===== src/rtl/sel_decoder_pkg.sv =====
// -----------------------------------------------------------------------------
// sel_decoder_pkg
// Shared definitions for the select decoder and its popcount helper:
//   - MODE_* : encodings of the 2-bit output mode input
//   - clog2  : ceiling log2, used to size count buses from a fan-out width
// -----------------------------------------------------------------------------
package sel_decoder_pkg;

    localparam logic [1:0] MODE_LEVEL  = 2'd0;
    localparam logic [1:0] MODE_PULSE  = 2'd1;
    localparam logic [1:0] MODE_STICKY = 2'd2;
    localparam logic [1:0] MODE_RSVD   = 2'd3;

    // Ceiling log2 of value (clog2(1) = 0); a count of 0..W needs clog2(W+1) bits.
    function automatic int clog2(input int value);
        int res;
        int rem;
        res = 0;
        rem = value - 1;
        for (int i = 0; i < 32; i++) begin
            if (rem > 0) begin
                res = res + 1;
                rem = rem >>> 1;
            end
        end
        return res;
    endfunction

endpackage


===== src/rtl/sel_decoder_popcount.sv =====
// -----------------------------------------------------------------------------
// popcount
// Purely combinational population count of a W-bit vector.
// Ports:
//   vec   in  W      vector to count
//   count out CW     number of set bits in vec, CW = clog2(W+1)
// -----------------------------------------------------------------------------
module popcount
    import sel_decoder_pkg::*;
#(
    parameter int W  = 16,
    parameter int CW = clog2(W + 1)
) (
    input  logic [W-1:0]  vec,
    output logic [CW-1:0] count
);

    // Ripple sum of all bits of vec.
    always_comb begin
        count = '0;
        for (int i = 0; i < W; i++) begin
            count = count + CW'(vec[i]);
        end
    end

endmodule


===== src/rtl/sel_decoder.sv =====
// -----------------------------------------------------------------------------
// sel_decoder
// Registered binary-index to one-hot select decoder with LEVEL, PULSE and
// STICKY output modes, out-of-range detection and a popcount of the active
// selects. Every output is registered; latency is exactly one cycle.
// Ports:
//   clk    in  1      clock, rising edge
//   clr    in  1      synchronous active-low reset
//   en     in  1      decode d_in this cycle
//   mode   in  2      0 LEVEL, 1 PULSE, 2 STICKY, 3 reserved (as LEVEL)
//   d_in   in  IN_W   binary select index
//   ack    in  1      clears accumulated bits in STICKY mode
//   d_out  out OUT_W  select bus
//   valid  out 1      d_out non-zero
//   err    out 1      previous cycle had en with d_in >= OUT_W
//   count  out CNT_W  number of set bits in d_out
// -----------------------------------------------------------------------------
module sel_decoder
    import sel_decoder_pkg::*;
#(
    parameter int IN_W  = 4,
    parameter int OUT_W = 16,
    parameter int CNT_W = $clog2(OUT_W + 1)
) (
    input  logic             clk,
    input  logic             clr,
    input  logic             en,
    input  logic [1:0]       mode,
    input  logic [IN_W-1:0]  d_in,
    input  logic             ack,
    output logic [OUT_W-1:0] d_out,
    output logic             valid,
    output logic             err,
    output logic [CNT_W-1:0] count
);

    localparam int PC_W = clog2(OUT_W + 1);
    // With full fan-out every index is legal, so range checking folds away.
    localparam bit FULL_FANOUT = (OUT_W == (1 << IN_W));

    logic [OUT_W-1:0] d_out_q, d_out_d;
    logic             valid_q, valid_d;
    logic             err_q,   err_d;
    logic [CNT_W-1:0] count_q, count_d;
    logic             prev_en_q;
    logic [IN_W-1:0]  prev_idx_q;
    logic [1:0]       mode_q;

    logic             in_range_s;
    logic [OUT_W-1:0] hot_s;
    logic             mode_chg_s;
    logic             new_req_s;
    logic [PC_W-1:0]  pc_s;

    // Index decode and out-of-range flag.
    always_comb begin
        in_range_s = 1'b1;
        hot_s      = '0;
        if (FULL_FANOUT) begin
            in_range_s = 1'b1;
        end else begin
            in_range_s = (32'(d_in) < 32'(OUT_W));
        end
        if (en && in_range_s) begin
            hot_s = OUT_W'(1'b1) << d_in;
        end else begin
            hot_s = '0;
        end
        err_d = en && !in_range_s;
    end

    // Mode-dependent next select bus; a mode change discards old STICKY bits
    // and counts as a fresh request in PULSE.
    always_comb begin
        mode_chg_s = (mode != mode_q);
        new_req_s  = en && (!prev_en_q || (d_in != prev_idx_q) || mode_chg_s);
        d_out_d    = hot_s;
        case (mode)
            MODE_PULSE: begin
                if (new_req_s) begin
                    d_out_d = hot_s;
                end else begin
                    d_out_d = '0;
                end
            end
            MODE_STICKY: begin
                // ack clears history but a coincident new request survives.
                if (mode_chg_s || ack) begin
                    d_out_d = hot_s;
                end else begin
                    d_out_d = d_out_q | hot_s;
                end
            end
            MODE_LEVEL, MODE_RSVD: begin
                d_out_d = hot_s;
            end
            default: begin
                d_out_d = hot_s;
            end
        endcase
        valid_d = |d_out_d;
        count_d = CNT_W'(pc_s);
    end

    popcount #(
        .W  (OUT_W),
        .CW (PC_W)
    ) u_popcount (
        .vec   (d_out_d),
        .count (pc_s)
    );

    // Output register bank plus request history; clr has priority.
    always_ff @(posedge clk) begin
        if (!clr) begin
            d_out_q    <= '0;
            valid_q    <= 1'b0;
            err_q      <= 1'b0;
            count_q    <= '0;
            prev_en_q  <= 1'b0;
            prev_idx_q <= '0;
            mode_q     <= MODE_LEVEL;
        end else begin
            d_out_q    <= d_out_d;
            valid_q    <= valid_d;
            err_q      <= err_d;
            count_q    <= count_d;
            prev_en_q  <= en;
            prev_idx_q <= d_in;
            mode_q     <= mode;
        end
    end

    assign d_out = d_out_q;
    assign valid = valid_q;
    assign err   = err_q;
    assign count = count_q;

endmodule


===== config.mk =====
export PLATFORM = ihp-sg13g2
export DESIGN_NAME = sel_decoder
export DESIGN_NICKNAME = d
export VERILOG_FILES = /design/src/rtl/sel_decoder_pkg.sv /design/src/rtl/sel_decoder_popcount.sv /design/src/rtl/sel_decoder.sv
export SDC_FILE = /design/constraint.sdc
export NUM_CORES = 1
export LEC_CHECK = 0
export BUFFER_PORTS_ARGS = -buffer_cell sg13g2_buf_4
export CAP_MARGIN = 10
export CELL_PAD_IN_SITES_DETAIL_PLACEMENT = 1
export CELL_PAD_IN_SITES_GLOBAL_PLACEMENT = 2
export CORE_MARGIN = 18
export CORE_UTILIZATION = 40
export CTS_BUF_LIST = sg13g2_buf_2 sg13g2_buf_4 sg13g2_buf_8
export CTS_CLUSTER_DIAMETER = 60
export DETAILED_ROUTE_END_ITERATION = 16
export PLACE_DENSITY = 0.88
export RECOVER_POWER = 100
export SLEW_MARGIN = 20
export SYNTH_ARGS = -nofsm -noshare
export SYNTH_HDL_FRONTEND = slang
export SYNTH_SLANG_ARGS = --single-unit

===== constraint.sdc =====
create_clock -name clk -period 5.2 [get_ports clk]
set_input_delay 1.04 -clock clk [delete_from_list [all_inputs] [get_ports clk]]
set_output_delay 1.04 -clock clk [all_outputs]
set_load 0.005 [all_outputs]

==> flow_metrics.env <==
export IMPL_via_count=2008
export IMPL_core_area_sq_mm=0.00916
export IMPL_clock_sinks=29
export IMPL_overflow=0
export IMPL_drive_gt1_share_pct=5.31
export IMPL_setup_violations=0
export IMPL_drv_slew=0
export IMPL_fill_cells=683
export IMPL_power_leakage_nw=276
export IMPL_total_power_w=0.000483
export IMPL_hold_buffers=0
export IMPL_cts_tree="done"
export IMPL_skew_ps=11.1
export IMPL_post_route_period_util_pct=72.7
export IMPL_ir_drop_uv=858
export IMPL_max_freq_ghz=0.264
export IMPL_routed_wl_um=8270
export IMPL_first_iter_violations=103
export IMPL_setup_tns_ps=0
export IMPL_synthFlopType="dfrbpq_1"
export IMPL_route_metal4_wl_um=127
export IMPL_synthSimpleGateAreaFrac_pct=31.2
export IMPL_portBuffers=31
export IMPL_wl_metal2_um=4500
export IMPL_max_slew_worst_pin_slew_ps=347
export IMPL_cts_clk_slew_worst_paths_ps=40
export IMPL_synth_xor_area_share_pct=9.20
export IMPL_grt_pass1_vias=2073
export IMPL_num_rows=25
export IMPL_die_x_um=133
export IMPL_antenna_found_initial=0
export IMPL_status="complete, no violations"
export IMPL_grt_first_pass_wirelength_um=13300
export IMPL_cts_inserted_buffers=9
export IMPL_cts_resized=0
export IMPL_power_density_mw_per_mm2=107
export IMPL_synth_comb_area_leader="simple AND/OR/NAND/NOR gates"
export IMPL_drv_fanout=0
export IMPL_drc=0
export IMPL_grt_usage_pct=6.72
export IMPL_h_tree_depth=3
export IMPL_max_cap_violations=0
export IMPL_finalHoldViolCount=0
export IMPL_drt_vias_per_instance=5.92
export IMPL_grt_max_degree=9
export IMPL_insertion_delay_ps=230
export IMPL_netlist_area_sq_mm=0.00379
export IMPL_dp_cells=327
export IMPL_cp_arrival_ps=3870
export IMPL_io_pins=33
export IMPL_crit_type="input port to flop"
export IMPL_crit_fanout=8
export IMPL_nNetsFinal=348
export IMPL_synth_cell_types=32
export IMPL_start_util_pct=41.3
export IMPL_synthCells=270
export IMPL_ys_seq_area_share_pct=37.5
export IMPL_chipHeight_um=133
export IMPL_rsz0062_at_grt="false"
export IMPL_min_delay_path_depth=2
export IMPL_synth_seq_cells=29
export IMPL_yosysWarnings=1
export IMPL_wl_metal3_um=3640
export IMPL_min_path_type="flop to flop"
export IMPL_taps=0
export IMPL_path_cells="dlygate4sd2_1 -> nand2b_1 -> nor4_1 -> buf_1 -> buf_1 -> buf_1 -> nand2_1 -> mux2_1 -> xnor2_1 -> xnor2_1 -> xor2_1 -> xnor2_1 -> nor2_1 -> o21ai_1 -> o21ai_1 -> nand3b_1 -> o21ai_1 -> a221oi_1"
export IMPL_worst_ep_required_time_ps=5290
export IMPL_routedWlPerCell_um=24.4
export IMPL_gp_congestion=0.452
export IMPL_worst_path_max_delay_cell="xor2_1"
export IMPL_ctsLongestPathBuffers=2
export IMPL_synthMuxAreaShare_pct=0.958
export IMPL_root_buffer="buf_4"
export IMPL_synth_compound_area_share_pct=16.8
export IMPL_area_delta_synth_final_pct=19.0
export IMPL_critPathLaunchType="input port"
export IMPL_cp_end_kind="flop"
export IMPL_fin_crit_ps=3780
export IMPL_drtAntennaViolNets=0
export IMPL_rr_worst_depth=17
export IMPL_post_cts_setup_buffer_count=0
export IMPL_final_cells=339
export IMPL_insertedDiodeCount=0
export IMPL_dpl_hpwl_um=6620
export IMPL_synth_avg_cell_area_sq_um=14.0
export IMPL_max_stage_delay_ps=290
export IMPL_first_pass_iters=4
export IMPL_slew_headroom_pct=86.1
export IMPL_die_area_sq_mm=0.0178
export IMPL_fin_hold_ws_ps=406
synthesized netlist by cell type (8+ instances only):
cell,n,area share [%]
nand2_1,19,3.6
and2_1,14,3.4
a21oi_1,18,4.3
o21ai_1,25,6.0
nor2_1,43,8.2
nand3_1,9,2.2
xnor2_1,14,5.4
dfrbpq_1,29,38
buf_1,8,1.5
xor2_1,10,3.8
a22oi_1,16,4.6
cell families (layout without fill, tap and decap cells):
group                     count (synthesis)  after routing
AOI/OAI and AO/OA                        64             64
xor gates and xnor gates                 24             24
buffers and inverters                    18             59
DFF                                      29             29
muxes                                     2              2
other                                     2             30
and+or+nand+nor                         131            131
flip-flops by register name (all words and copies together), names as in the netlist:
name,flops
count,5
d_out,16
mode_q,2
prev_en_q,1
prev_idx_q,4
valid,1
worst paths after layout:
| path | start | end | slack, ps |
|---|---|---|---|
| setup reg to reg | mode_q[1]$_SDFF_PN0_ | count[3]$_SDFF_PN0_ | 2230 |
| hold reg to reg | d_out[8]$_SDFF_PN0_ | d_out[8]$_SDFF_PN0_ | 410 |
| hold / removal | d_out[8]$_SDFF_PN0_ | d_out[8]$_SDFF_PN0_ | 410 |
| setup / recovery | mode[1] | count[3]$_SDFF_PN0_ | 1420 |
cell usage in the layout (no fill, tap or decap), drive strengths merged:
master,instances
a21o,1
a21oi,18
a221oi,4
a22oi,16
and2,14
and3,4
buf,26
dfrbpq,29
dlygate4sd2,23
inv,10
mux2,2
nand2,19
nand2b,6
nand3,9
nand3b,5
nand4,7
nor2,44
nor2b,7
nor3,4
nor4,4
o21ai,25
or2,6
or3,1
or4,1
tiehi,29
tielo,1
xnor2,14
xor2,10
worst max-delay path, delay by kind of cell:
family	cells	cell delay [ps]
XOR/XNOR	4	760
buffers and inverters	4	780
AO/OA/AOI/OAI	4	460
AND/OR/NAND/NOR	5	710
multiplexers	1	130
power breakdown:
group	internal [W]	total, W	switching (W)
clock network	0.0000649	0.000124	0.0000586
logic	0.0000192	0.0000491	0.0000299
registers	0.000308	0.000310	0.00000160
total	0.000392	0.000483	0.0000901
area by class of cell:
cell class	count	area (sq um)	area share, %
clock buffers	9	131	2.90
clock inverters	3	16.3	0.362
inverters	7	38.1	0.846
multi-input cells	221	2170	48.2
flip-flops and latches	29	1420	31.5
tie cells	30	218	4.83
repair buffers	40	508	11.3
layer usage:
layer	track usage, %	share of wire [%]
Metal5	0	0
Metal4	0	1.5
Metal3	10.4	44
Metal2	17.3	54
through the flow:
| step | setup slack (ps) | util (%) | instance area, sq um |
|---|---|---|---|
| CTS | 1640 | 49.5 | 4540 |
| global route | 1080 | 49.2 | 4510 |
| finish | 1420 | 49.2 | 4510 |
| detailed placement | 1420 | 47.9 | 4390 |
| global placement | 1600 | 47.9 | 4390 |
| floorplan | 2050 | - | 3990 |
Note: power is estimated with default switching activity, not from simulation.
